$ cat src/rtl/mem_access_ctrl.sv
`default_nettype none
// +------------------------------------------------------------------------+
// | mem_access_ctrl                                                        |
// | Sequences MAR/MDR memory reads and writes with ready/timeout handling. |
// | Revision: 1.0                                                          |
// +------------------------------------------------------------------------+
module mem_access_ctrl #(
   parameter int ADDR_W  = 9,
   parameter int TIMEOUT = 15
) (
   input  logic              clock,
   input  logic              reset,
   input  logic              read_req,
   input  logic              write_req,
   input  logic [ADDR_W-1:0] mar_q,
   input  logic [31:0]       mdr_q,
   output logic [ADDR_W-1:0] mem_addr,
   output logic [31:0]       mem_wdata,
   input  logic [31:0]       mem_rdata,
   output logic              mem_en,
   output logic              mem_we,
   input  logic              mem_ready,
   output logic [31:0]       mdata_in,
   output logic              mdr_read,
   output logic              mdr_load,
   output logic              busy,
   output logic              done,
   output logic              err
);

   typedef enum logic [1:0] {
      S_IDLE     = 2'd0,
      S_ACCESS   = 2'd1,
      S_COMPLETE = 2'd2
   } state_t;

   localparam logic [7:0] c_wait_last = 8'(TIMEOUT - 1);

   state_t            r_state;
   state_t            w_state_nxt;
   logic [ADDR_W-1:0] r_addr;
   logic [31:0]       r_wdata;
   logic [31:0]       r_rdata;
   logic              r_is_read;
   logic              r_err;
   logic [7:0]        r_wait_cnt;
   logic              w_accept;
   logic              w_timeout;

   always_ff @(posedge clock or posedge reset) begin
      if (reset) begin
         r_state <= S_IDLE;
      end else begin
         r_state <= w_state_nxt;
      end
   end

   // Ready is tested before the wait limit so a last-cycle ready still succeeds.
   always_comb begin
      w_state_nxt = r_state;
      w_accept    = 1'b0;
      w_timeout   = 1'b0;
      case (r_state)
         S_IDLE: begin
            if (read_req || write_req) begin
               w_accept    = 1'b1;
               w_state_nxt = S_ACCESS;
            end
         end
         S_ACCESS: begin
            if (mem_ready) begin
               w_state_nxt = S_COMPLETE;
            end else if (r_wait_cnt == c_wait_last) begin
               w_timeout   = 1'b1;
               w_state_nxt = S_IDLE;
            end
         end
         S_COMPLETE: begin
            w_state_nxt = S_IDLE;
         end
         default: begin
            w_state_nxt = S_IDLE;
         end
      endcase
   end

   always_ff @(posedge clock or posedge reset) begin
      if (reset) begin
         r_addr     <= '0;
         r_wdata    <= '0;
         r_rdata    <= '0;
         r_is_read  <= 1'b0;
         r_err      <= 1'b0;
         r_wait_cnt <= '0;
      end else begin
         r_err <= w_timeout;
         if (w_accept) begin
            r_addr     <= mar_q;
            r_is_read  <= read_req;
            r_wait_cnt <= '0;
            if (!read_req) begin
               r_wdata <= mdr_q;
            end
         end else if (r_state == S_ACCESS) begin
            if (mem_ready) begin
               if (r_is_read) begin
                  r_rdata <= mem_rdata;
               end
            end else if (!w_timeout) begin
               r_wait_cnt <= r_wait_cnt + 8'd1;
            end
         end
      end
   end

   assign mem_en    = (r_state == S_ACCESS);
   assign mem_we    = mem_en && !r_is_read;
   assign mem_wdata = mem_we ? r_wdata : 32'd0;
   assign mem_addr  = r_addr;
   assign mdata_in  = r_rdata;
   assign mdr_read  = r_is_read && (r_state == S_ACCESS || r_state == S_COMPLETE);
   assign mdr_load  = r_is_read && (r_state == S_COMPLETE);
   assign busy      = (r_state != S_IDLE);
   assign done      = (r_state == S_COMPLETE);
   assign err       = r_err;

endmodule
`default_nettype wire
$ cat config.mk
export PLATFORM = asap7
export DESIGN_NAME = mem_access_ctrl
export DESIGN_NICKNAME = d
export VERILOG_FILES = /design/src/rtl/mem_access_ctrl.sv
export SDC_FILE = /design/constraint.sdc
export NUM_CORES = 1
export LEC_CHECK = 0
export BUFFER_PORTS_ARGS = -buffer_cell BUFx2_ASAP7_75t_R
export CELL_PAD_IN_SITES_DETAIL_PLACEMENT = 1
export CELL_PAD_IN_SITES_GLOBAL_PLACEMENT = 2
export CORE_MARGIN = 1
export CORE_UTILIZATION = 33
export CORNER = BC
export DETAILED_ROUTE_END_ITERATION = 8
export GPL_TIMING_DRIVEN = 0
export PLACE_DENSITY = 0.94
export SLEW_MARGIN = 25
export SYNTH_ARGS = -nofsm -noshare
export SYNTH_HDL_FRONTEND = slang
export SYNTH_SLANG_ARGS = --single-unit
$ cat constraint.sdc
# times in ps, capacitances in fF
create_clock -name clock -period 210 [get_ports clock]
set_input_delay 42 -clock clock [delete_from_list [all_inputs] [get_ports clock]]
set_output_delay 42 -clock clock [all_outputs]
set_load 5 [all_outputs]
**After elaboration in Yosys (flattened, before gate mapping)**

Cells that the tools add are included.

- Register bits after elaboration: 85
- Input port bits: 78
- Output and inout bits: 80

- Add/subtract/negate cells: 1
- Equality and inequality tests: 7
- Multiplexer cells: 14
- Bitwise gates (word level): 2
- Reductions and logical operators: 13

Operators with widths:

| kind | number |
|---|---|
| 32-bit 2-to-1 mux | 1 |
| 8-bit 2-to-1 mux | 4 |
| 8-bit by 1-bit adder with 8-bit output (second input constant) | 1 |
| 8-bit by 4-bit equality test with 1-bit output (second input constant) | 1 |
| 2-bit 2-to-1 mux | 3 |
| 1-bit 2-to-1 mux | 5 |
| 2-bit != test (second input constant) | 2 |
| 2-bit case mux with 2 select lines | 1 |
| 2-bit AND reduction | 2 |
| 4-bit AND reduction | 1 |
| 2-bit nonzero test | 2 |
| 1-bit logical AND | 3 |
| 3-bit by 1-bit != test with 1-bit output (second input constant) | 1 |
| 3-bit AND reduction | 1 |
| 2-bit by 1-bit equality test with 1-bit output (second input constant) | 1 |
| 2-bit equality test (second input constant) | 1 |
| 2-bit zero test | 1 |
| 1-bit logical OR | 2 |
| 2-bit by 1-bit != test with 1-bit output (second input constant) | 1 |
| 1-bit inverter | 2 |
| 1-bit zero test | 1 |

**Longest topological paths before layout**

Gate-level depths: netlist of the first run.

- Word-level depth: 8
- Gate-level depth with buffers: 7

**Worst setup path after synthesis of the first run**

No wires, ideal clock.

- Kind: register to output
- From: register r_state[1]
- To: output mem_wdata[10]
- Arrival: 165.2 ps
- Required time: 168.0 ps
- Slack: 2.8 ps
- Stages on the path, launching flop included: 6
- Path buffers: 2
- Path through: DFFASRHQNx1 > INVx1 > OR3x1 > BUFx2 > BUFx2 > NOR2x1

- Longest elaborated chain between the ends: 3

RTL lines:

| element | RTL line | RTL |
|---|---|---|
| from (decl) | 39 | `state_t r_state;` |
| from (signal assigned) | 54 | `r_state <= w_state_nxt;` |
| 2-bit by 1-bit equality test with 1-bit output | 116 | `assign mem_en = (r_state == S_ACCESS);` |
| 1-bit logical AND | 117 | `assign mem_we = mem_en && !r_is_read;` |
| 32-bit 2-to-1 mux | 118 | `assign mem_wdata = mem_we ? r_wdata : 32'd0;` |
| to (decl) | 18 | `output logic [31:0] mem_wdata,` |

No other way between the ends.

**Final worst setup path of the first run**

- From: register r_state[1]
- To: output mem_wdata[3]

The elaborated chain is that of the path after synthesis.

==> flow_metrics.tcl, run 1 <==
set metrics [dict create \
    outcome "complete, but fails checks" \
    failed_checks "negative setup slack" \
    worst_setup_hold_path_clk_slew_ps 20 \
    r2r_end "r_wdata[31]" \
    ioPinCount 158 \
    vdd_drop_max_mv 7.107 \
    cp-startpoint "r_state[1]" \
    power.leakage_nw 45.48 \
    clock_skew_ps 2.995 \
    crit-reg2reg-launch "r_state[0]" \
    wl_m3_um 679 \
    placementRows 48 \
    grt_max_degree 44 \
    finish.utilization_pct 48.16 \
    grtUsagem2_pct 15.95 \
    syn_to_final_growth_pct 42.60 \
    drtAntennaViolNets 0 \
    antenna_cells 0 \
    hold_ws_ps 5.794 \
    stdcell_area_um2 82.23 \
    grt_busiest_layer "M2" \
    layout-drive-gt1-share_pct 49.69 \
    clock_latency_ps 48 \
    worst_pin_slew_ps 103.2 \
    worstHoldStart "mem_rdata[23]" \
    cts_tree "done" \
    cts_root_buf "BUFx4" \
    worstPathArrival_ps 194 \
    synth_area_um2 57.66 \
    syn_avg_cell_area_um2 0.1510 \
    ys_seq_area_share_pct 55.88 \
    dr.pass1.iters 4 \
    die_area_um2 231.6 \
    min_period_ps 236.1 \
    p_total_mw 3.589 \
    worstHoldEndpoint "mdata_in[23]" \
    ff2ff_path_depth 8 \
    core-area_um2 170.8 \
    vias 4294 \
    cts.sinks 85 \
    min_period_over_period_pct 112.4 \
    ys_seq_elements 85 \
    worstPathRequired_ps 168 \
    grt_use_m4_pct 3.040 \
    hpwlAfterDp_um 1075 \
    grt_pass1_vias 4426 \
    r2r_slack_ps 10 \
    routabilityCongestion 0.5796 \
    cts_buffers 9 \
    syn_inst 382 \
    whs_path_depth 2 \
    hold_class "in2reg" \
    startpoint_type "flip-flop" \
    setup_ws_ps -26.06 \
    start_util_pct 33.77 \
    finalWirelength_um 1424 \
    m3_usage_pct 14.73 \
    rsz0062_at_grt "true" \
    nets 722 \
    grt_util_all_layers_pct 7.547 \
    power_density_nw_per_um2 43640 \
    fin_tns_setup_ps -823.1 \
    synth_warnings 1 \
    gr-total-overflow 0 \
    max_freq_mhz 4236 \
    io_buffers 157 \
    synthDistinctLibCells 24 \
    setup_viol 34 \
    m4WireLength_um 127 \
    die_h_um 15.22 \
    clk_path_buf_depth 2 \
    remaining_drc_errors 0 \
    layout_commonest_cell "BUFx2" \
    max-cap-violations 0 \
    postPlaceCellArea_um2 75.93 \
    htreeDepth 3 \
    slew_viol_final 0 \
    fp.dieW_um 15.22 \
    final_cell_mix "BUFx2, DFFASRHQNx1, TIEHIx1, OA21x2, NAND2x1" \
    critPathKind "reg2out" \
    m2_length_um 523 \
    finalHoldViolCount 0 \
    grt_pass1_wl_um 2218 \
    wl_per_cell_um 1.914 \
    endpoint_kind "output port" \
    cp_max_fo 8 \
    drt_iter0_drc 121 \
    vias_per_cell 5.772 \
    slew_headroom_pct 67.76 \
]
state kept, by name (all words and copies together) (netlist names):
name        count
err             1
r_is_read       1
mem_addr        9
r_state         2
r_wait_cnt      8
mdata_in       32
r_wdata        32
worst max-delay path by stage:
stage,slack (ps),endpoint,cells past startpoint
global placement,-40,r_wdata[6],2
floorplan,3,mem_wdata[10],5
finish,-26,mem_wdata[3],6
detailed placement,-23,mem_wdata[23],6
global route,-37,mem_wdata[16],6
CTS,-27,mem_wdata[30],6
cell type report:
| class | count | area [µm²] |
|---|---|---|
| timing repair buffer | 168 | 14.59 |
| multi-input combinational | 219 | 21.68 |
| tie | 85 | 3.718 |
| fill | 1147 | 88.53 |
| inverter | 55 | 2.522 |
| tap | 96 | 2.799 |
| buffer | 21 | 3.062 |
| clock buffer | 12 | 1.400 |
| clock inverter | 3 | 0.2333 |
| sequential | 85 | 32.22 |
logic make-up after synthesis:
kind of cell	Yosys count	synth area share, %
XOR/XNOR	2	0.5563
flip-flops	85	55.88
other	1	0.07585
AND/OR/NAND/NOR	131	20.10
buffers and inverters	77	7.965
AO/OA/AOI/OAI	86	15.42
stage by stage:
stage               setup WS, ps  instances
floorplan                  2.781        466
global placement          -40.26        719
detailed placement        -23.35        720
CTS                       -27.45        743
global route              -36.91        744
finish                    -26.06        744
power by group:
group	total, mW	switching [mW]	internal (mW)	leakage (nW)
registers	1.23	0.221	1.00	10.3
clock network	0.375	0.206	0.170	1.27
logic	1.99	1.01	0.973	33.9
synth_stat cells (all sizes together):
master / number / area share, %
AND2: 3 / 0.46
AND3: 4 / 0.61
AND4: 1 / 0.18
AND5: 1 / 0.20
AO21: 2 / 0.33
BUF: 22 / 3.8
DFFASRHQN: 85 / 56
INV: 55 / 4.2
NAND2: 68 / 10
NOR2: 34 / 5.2
OA21: 75 / 13
OA211: 6 / 1.2
OAI21: 3 / 0.61
OR2: 11 / 1.7
OR3: 5 / 0.78
OR4: 3 / 0.53
OR5: 1 / 0.20
TIEHI: 1 / 0.076
XOR2: 2 / 0.56
worst max-delay path, cell delays in order, from the launching register on:
cell and delay [ps]:
DFFASRHQNx1 47, INVx2 10, OR3x1 23, BUFx6f 20, BUFx6f 18, NOR2x1 7
BUFx3 17
metal layers:
metal	vias up	share of wire, %
M1	1624	-
M2	2303	37
M3	265	48
M4	102	8.9
M5	0	6.6
M6	0	0
M7	-	0
timing repair:
item,in CTS,in global routing
pin swaps,3,2
gates cloned,1,2
gates resized for setup,79,50
setup endpoints to repair,36,100
setup buffers,7,2
hold buffers,0,0
Power figures use the tool's default switching activity.
==> run 2, diff against run 1 <==
--- a/config.mk
+++ b/config.mk
@@ -8,7 +8,7 @@
 export BUFFER_PORTS_ARGS = -buffer_cell BUFx2_ASAP7_75t_R
 export CELL_PAD_IN_SITES_DETAIL_PLACEMENT = 1
 export CELL_PAD_IN_SITES_GLOBAL_PLACEMENT = 2
-export CORE_MARGIN = 1
+export CORE_ASPECT_RATIO = 1.2
 export CORE_UTILIZATION = 33
 export CORNER = BC
 export DETAILED_ROUTE_END_ITERATION = 8
==> run 2 against run 1 <==
- the flow still finishes with violations (negative setup slack)
- core utilization shrank 1.0 points
- wire length is 0.56% lower
- via count fell by 1.0%
- clock power decreased by 3%
- highest routed layer unchanged
==> flow_metrics.tcl, run 2 (synthesis gave the netlist of run 1 again) <==
set metrics [dict create \
    outcome "complete, but fails checks" \
    failed_checks "negative setup slack" \
    worstPathArrival_ps 192 \
    r2r_end "mdata_in[18]" \
    setup_ws_ps -24.36 \
    cts.sinks 85 \
    grt_pass1_vias 4461 \
    r2r_slack_ps 2 \
    min_period_over_period_pct 111.6 \
    intPower_mw 2.048 \
    finalHoldViolCount 0 \
    fp.dieW_um 14.07 \
    combPwrFrac_pct 54.4 \
    final_cell_mix "BUFx2, DFFASRHQNx1, TIEHIx1, OA21x2, NAND2x1" \
    finalWirelength_um 1416 \
    start_util_pct 33.61 \
    cts_buffers 9 \
    io_buffers 157 \
    dp.cells 731 \
    rsz0062_at_grt "true" \
    ff2ff_path_depth 9 \
    min_period_ps 234.4 \
    path_common_cell "BUFx6f" \
    crit-reg2reg-launch "r_state[1]" \
    vias_per_cell 5.623 \
    max_freq_mhz 4267 \
    die_h_um 16.48 \
    clock_skew_ps 3.577 \
    syn_to_final_growth_pct 40.18 \
    crit_chain "INVx2, OR3x1, BUFx6f, BUFx6f, NOR2x1, BUFx3" \
    hold_class "in2async" \
    drtAntennaViolNets 0 \
    htreeDepth 3 \
    grt_util_all_layers_pct 7.537 \
    layout-drive-gt1-share_pct 48.62 \
    power.leakage_nw 42.78 \
    postPlaceCellArea_um2 76.55 \
    p_sw_share_pct 40.88 \
    setup_viol 34 \
    routabilityCongestion 0.5476 \
    fillCellCount 1185 \
    critPathKind "reg2out" \
    vias 4251 \
    nets 723 \
    fin_tns_setup_ps -755.9 \
    cp_slowest_cell "DFFASRHQNx1" \
    antenna_cells 0 \
    placementRows 53 \
    layout.cells.non_filler 756 \
    layout_commonest_cell "BUFx2" \
    cts_root_buf "BUFx4" \
    slew_viol_final 0 \
    cpPeakStageDelay_ps 48 \
    slew_headroom_pct 80.76 \
    dr.pass1.iters 4 \
    grt_max_degree 37 \
    p_sw_mw 1.416 \
    wl_per_cell_um 1.873 \
    hpwlAfterDp_um 1125 \
    finish.utilization_pct 47.12 \
    max-cap-violations 0 \
    stdcell_area_um2 80.83 \
    core-area_um2 171.5 \
    remaining_drc_errors 0 \
    worst_setup_hold_path_clk_slew_ps 20 \
    clock_latency_ps 48 \
    cp_max_fo 7 \
    worst_pin_slew_ps 61.57 \
    clk_path_buf_depth 2 \
    gr-total-overflow 0 \
    endpoint_kind "output port" \
    startpoint_type "flip-flop" \
    seqPwrFrac_pct 35.1 \
    die_area_um2 231.8 \
    vdd_drop_max_mv 6.381 \
    power_density_nw_per_um2 42860 \
    grt_pass1_wl_um 2209 \
    cts_tree "done" \
    worstPathRequired_ps 168 \
    pwr-share-clk_pct 10.5 \
    ioPinCount 158 \
    hold_buffers 0 \
    drt_iter0_drc 65 \
]
-- run 2: cell count changes in the layout (fill, tap and decap cells not counted), moves of 2 or more --
cell | previous run | this run
NOR2x1 | 22 | 29
BUFx12f | 6 | 1
INVx2 | 2 | 4
BUFx6f | 28 | 18
BUFx3 | 31 | 45
NOR2x2 | 12 | 5
INVx3 | 5 | 3
-- run 2: worst max-delay path by stage --
stage	start	endpoint	slack [ps]
floorplan	r_state[1]	mem_wdata[10]	3
global placement	reset	r_wdata[15]	-37
detailed placement	r_state[1]	mem_wdata[5]	-23
CTS	r_state[0]	mem_wdata[5]	-26
global route	r_state[1]	mem_wdata[23]	-33
finish	r_state[1]	mem_wdata[5]	-24
-- run 2: cell type report --
class	instances	area (µm²)	area share, %
clock buffer	11	1.166	1.443
inverter	55	2.493	3.084
timing repair buffer	169	13.97	17.28
buffer	21	2.537	3.139
multi-input combinational	219	21.21	26.24
clock inverter	5	0.4228	0.5231
tap	106	3.091	3.824
tie	85	3.718	4.600
sequential	85	32.22	39.86
-- run 2: critical path: cells and delay by family (launching register included) --
family | cells | cell delay, ps
buf+inv | 4 | 61
flops | 1 | 48
simple gates | 2 | 32
-- run 2: per-layer routing --
metal | wire [µm] | GRT usage (%) | vias up
M7 | 0 | 0 | -
M6 | 0 | 0 | 0
M5 | 109 | 3.798 | 0
M4 | 137 | 2.841 | 99
M3 | 692 | 15.59 | 261
M2 | 476 | 14.78 | 2264
M1 | - | - | 1627
-- run 2: power groups by stage --
stage	sequential (mW)	clock, mW	combinational [mW]
detailed placement	1.23	0	1.74
global route	1.23	0.387	1.96
global placement	1.23	0	1.72
CTS	1.22	0.371	1.88
floorplan	1.21	0	1.34
finish	1.22	0.364	1.89
-- run 2: what timing repair did --
item	CTS	global route
setup buffers	5	3
pin swaps	2	4
endpoints found under the setup margin	36	37
cloned	2	0
gates resized for setup	66	14
-- run 2: stage by stage --
stage | total power [mW] | worst slack, ps | hold WS, ps
4_1_cts | 3.464 | -25.97 | 2.711
2_1_floorplan | 2.552 | 2.781 | 41.88
6_report | 3.465 | -24.36 | 3.924
5_1_grt | 3.581 | -32.60 | 1.651
3_5_place_dp | 2.974 | -22.95 | 48.20
3_3_place_gp | 2.947 | -37.21 | 48.09
==> run 3, diff against run 2 <==
--- a/config.mk
+++ b/config.mk
@@ -14,6 +14,7 @@
 export DETAILED_ROUTE_END_ITERATION = 8
 export GPL_TIMING_DRIVEN = 0
 export PLACE_DENSITY = 0.94
+export SKIP_LAST_GASP = 1
 export SLEW_MARGIN = 25
 export SYNTH_ARGS = -nofsm -noshare
 export SYNTH_HDL_FRONTEND = slang
==> run 3 against run 2 <==
- the flow still finishes with violations (negative setup slack)
- flip-flop and latch count did not move
- critical path depth stayed put
- power about the same
- clock skew shrank 0.54 ps
- core utilization is essentially flat
- die area did not move
- sequential power about the same
- combinational power about the same
- largest cell class unchanged
==> flow_metrics.tcl, run 3 (synthesis gave the netlist of run 1 again) <==
set metrics [dict create \
    outcome "complete, but fails checks" \
    failed_checks "negative setup slack" \
    intPower_mw 2.049 \
    drt_iter0_drc 46 \
    max_freq_mhz 4268 \
    path_common_cell "BUFx6f" \
    drtAntennaViolNets 0 \
    start_util_pct 33.61 \
    layout_commonest_cell "BUFx2" \
    ff2ff_path_depth 9 \
    multiInputGateArea_um2 21.21 \
    power.leakage_nw 42.70 \
    vias_per_cell 5.596 \
    pwr-share-clk_pct 10.4 \
    min_period_over_period_pct 111.6 \
    hpwlAfterDp_um 1125 \
    vdd_drop_max_mv 6.337 \
    r2r_end "mdata_in[18]" \
    core-area_um2 171.5 \
    worst_setup_hold_path_clk_slew_ps 20 \
    wl_per_cell_um 1.869 \
    cp_max_fo 7 \
    cts_root_buf "BUFx4" \
    antenna_cells 0 \
    clk_path_buf_depth 2 \
    crit-reg2reg-launch "r_state[1]" \
    cts_tree "done" \
    p_sw_share_pct 40.85 \
    m2_length_um 479 \
    nets 724 \
    m4WireLength_um 134 \
    syn_to_final_growth_pct 40.20 \
    stdcell_area_um2 80.85 \
    vias 4236 \
    rsz0062_at_grt "true" \
    startpoint_type "flip-flop" \
    p_sw_mw 1.415 \
    grt_util_all_layers_pct 7.525 \
    setup_ws_ps -24.31 \
    clock_skew_ps 3.039 \
    remaining_drc_errors 0 \
    cpPeakStageDelay_ps 48 \
    placementRows 53 \
    wl_m3_um 694 \
    htreeDepth 3 \
    worstPathArrival_ps 192 \
    fillCellCount 1180 \
    dp.cells 731 \
    max-cap-violations 0 \
    hold_buffers 0 \
    r2r_slack_ps -3 \
    pre_cts_ws_ps -22.95 \
    routabilityCongestion 0.5476 \
    cp_slowest_cell "DFFASRHQNx1" \
    crit_chain "INVx2, OR3x1, BUFx6f, BUFx6f, NOR2x1, BUFx3" \
    finish.utilization_pct 47.13 \
    endpoint_kind "output port" \
    worst_pin_slew_ps 61.80 \
    grt_pass1_vias 4454 \
    postPlaceCellArea_um2 76.55 \
    io_buffers 157 \
    critPathKind "reg2out" \
    p_total_mw 3.464 \
    clock_latency_ps 47 \
    die_h_um 16.48 \
    power_density_nw_per_um2 42850 \
    hold_class "in2async" \
    slew_viol_final 0 \
    combPwrFrac_pct 54.5 \
    min_period_ps 234.3 \
    worstPathRequired_ps 168 \
    setup_viol 57 \
    cts_buffers 9 \
    dr.pass1.iters 4 \
    cp_num_buf_inv 4 \
    grt_max_degree 37 \
    die_area_um2 231.8 \
    layout.cells.non_filler 757 \
    grt_pass1_wl_um 2205 \
    finalWirelength_um 1415 \
    ioPinCount 158 \
    layout-drive-gt1-share_pct 48.69 \
    fp.dieW_um 14.07 \
    cts.sinks 85 \
    cp_top_family "buffers and inverters" \
    gr-total-overflow 0 \
    finalHoldViolCount 0 \
    seqPwrFrac_pct 35.1 \
    slew_headroom_pct 80.69 \
    ff_latch_area_um2 32.22 \
    final_cell_mix "BUFx2, DFFASRHQNx1, TIEHIx1, OA21x2, NAND2x1" \
]
## run 3: cell count changes in the layout (fill, tap and decap cells not counted), sizes merged
cell  change
BUF       +1
## run 3: worst max-delay path by stage
| stage | startpoint | to | slack, ps | cells after the start |
|---|---|---|---|---|
| 2_1_floorplan | r_state[1] | mem_wdata[10] | 3 | 5 |
| 3_3_place_gp | reset | r_wdata[15] | -37 | 2 |
| 3_5_place_dp | r_state[1] | mem_wdata[5] | -23 | 6 |
| 4_1_cts | r_state[0] | mem_wdata[5] | -26 | 6 |
| 5_1_grt | r_state[1] | mem_wdata[23] | -33 | 6 |
| 6_report | r_state[1] | mem_wdata[5] | -24 | 6 |
## run 3: per-layer routing
metal	vias up	GRT usage, %	part of all wire, %
M5	0	3.762	7.5
M3	249	15.55	49
M6	0	0	0
M2	2259	14.79	34
M1	1629	-	-
M4	99	2.841	9.5
M7	-	0	0
## run 3: worst register-to-register path: stages, from the launching register on
cell and delay [ps]:
DFFASRHQNx1 48, INVx2 9, BUFx3 14, BUFx6f 13
BUFx3 15, OR4x1 26, BUFx3 23, BUFx6f 22
NAND2x1 12, OA21x2 16
## run 3: cell type report
cell class,count,share of cell area [%]
Tap cell,106,3.823
Multi-Input combinational cell,219,26.24
Timing Repair Buffer,170,17.37
Tie cell,85,4.599
Clock buffer,11,1.443
Sequential cell,85,39.86
Clock inverter,5,0.5230
Inverter,55,3.084
Buffer,21,3.066
## run 3: power groups by stage
stage	logic [mW]	registers, mW	clock network [mW]
floorplan	1.34	1.21	0
global placement	1.72	1.23	0
detailed placement	1.74	1.23	0
CTS	1.87	1.22	0.371
global route	1.96	1.23	0.387
finish	1.89	1.21	0.362
## run 3: timing repair
action / 4_1_cts / 5_1_grt
gates resized for setup: 62 / 15
gates cloned: 2 / 0
setup endpoints to repair: 36 / 37
pin swaps: 2 / 4
setup buffers: 5 / 4
## run 3: metrics by stage
stage	hold slack, ps	TNS, ps
final	3.919	-778.1
after global routing	1.651	-1210
after CTS	2.711	-856.0
after detailed placement	48.20	-635.9
after global placement	48.09	-3555
after floorplan	41.88	0
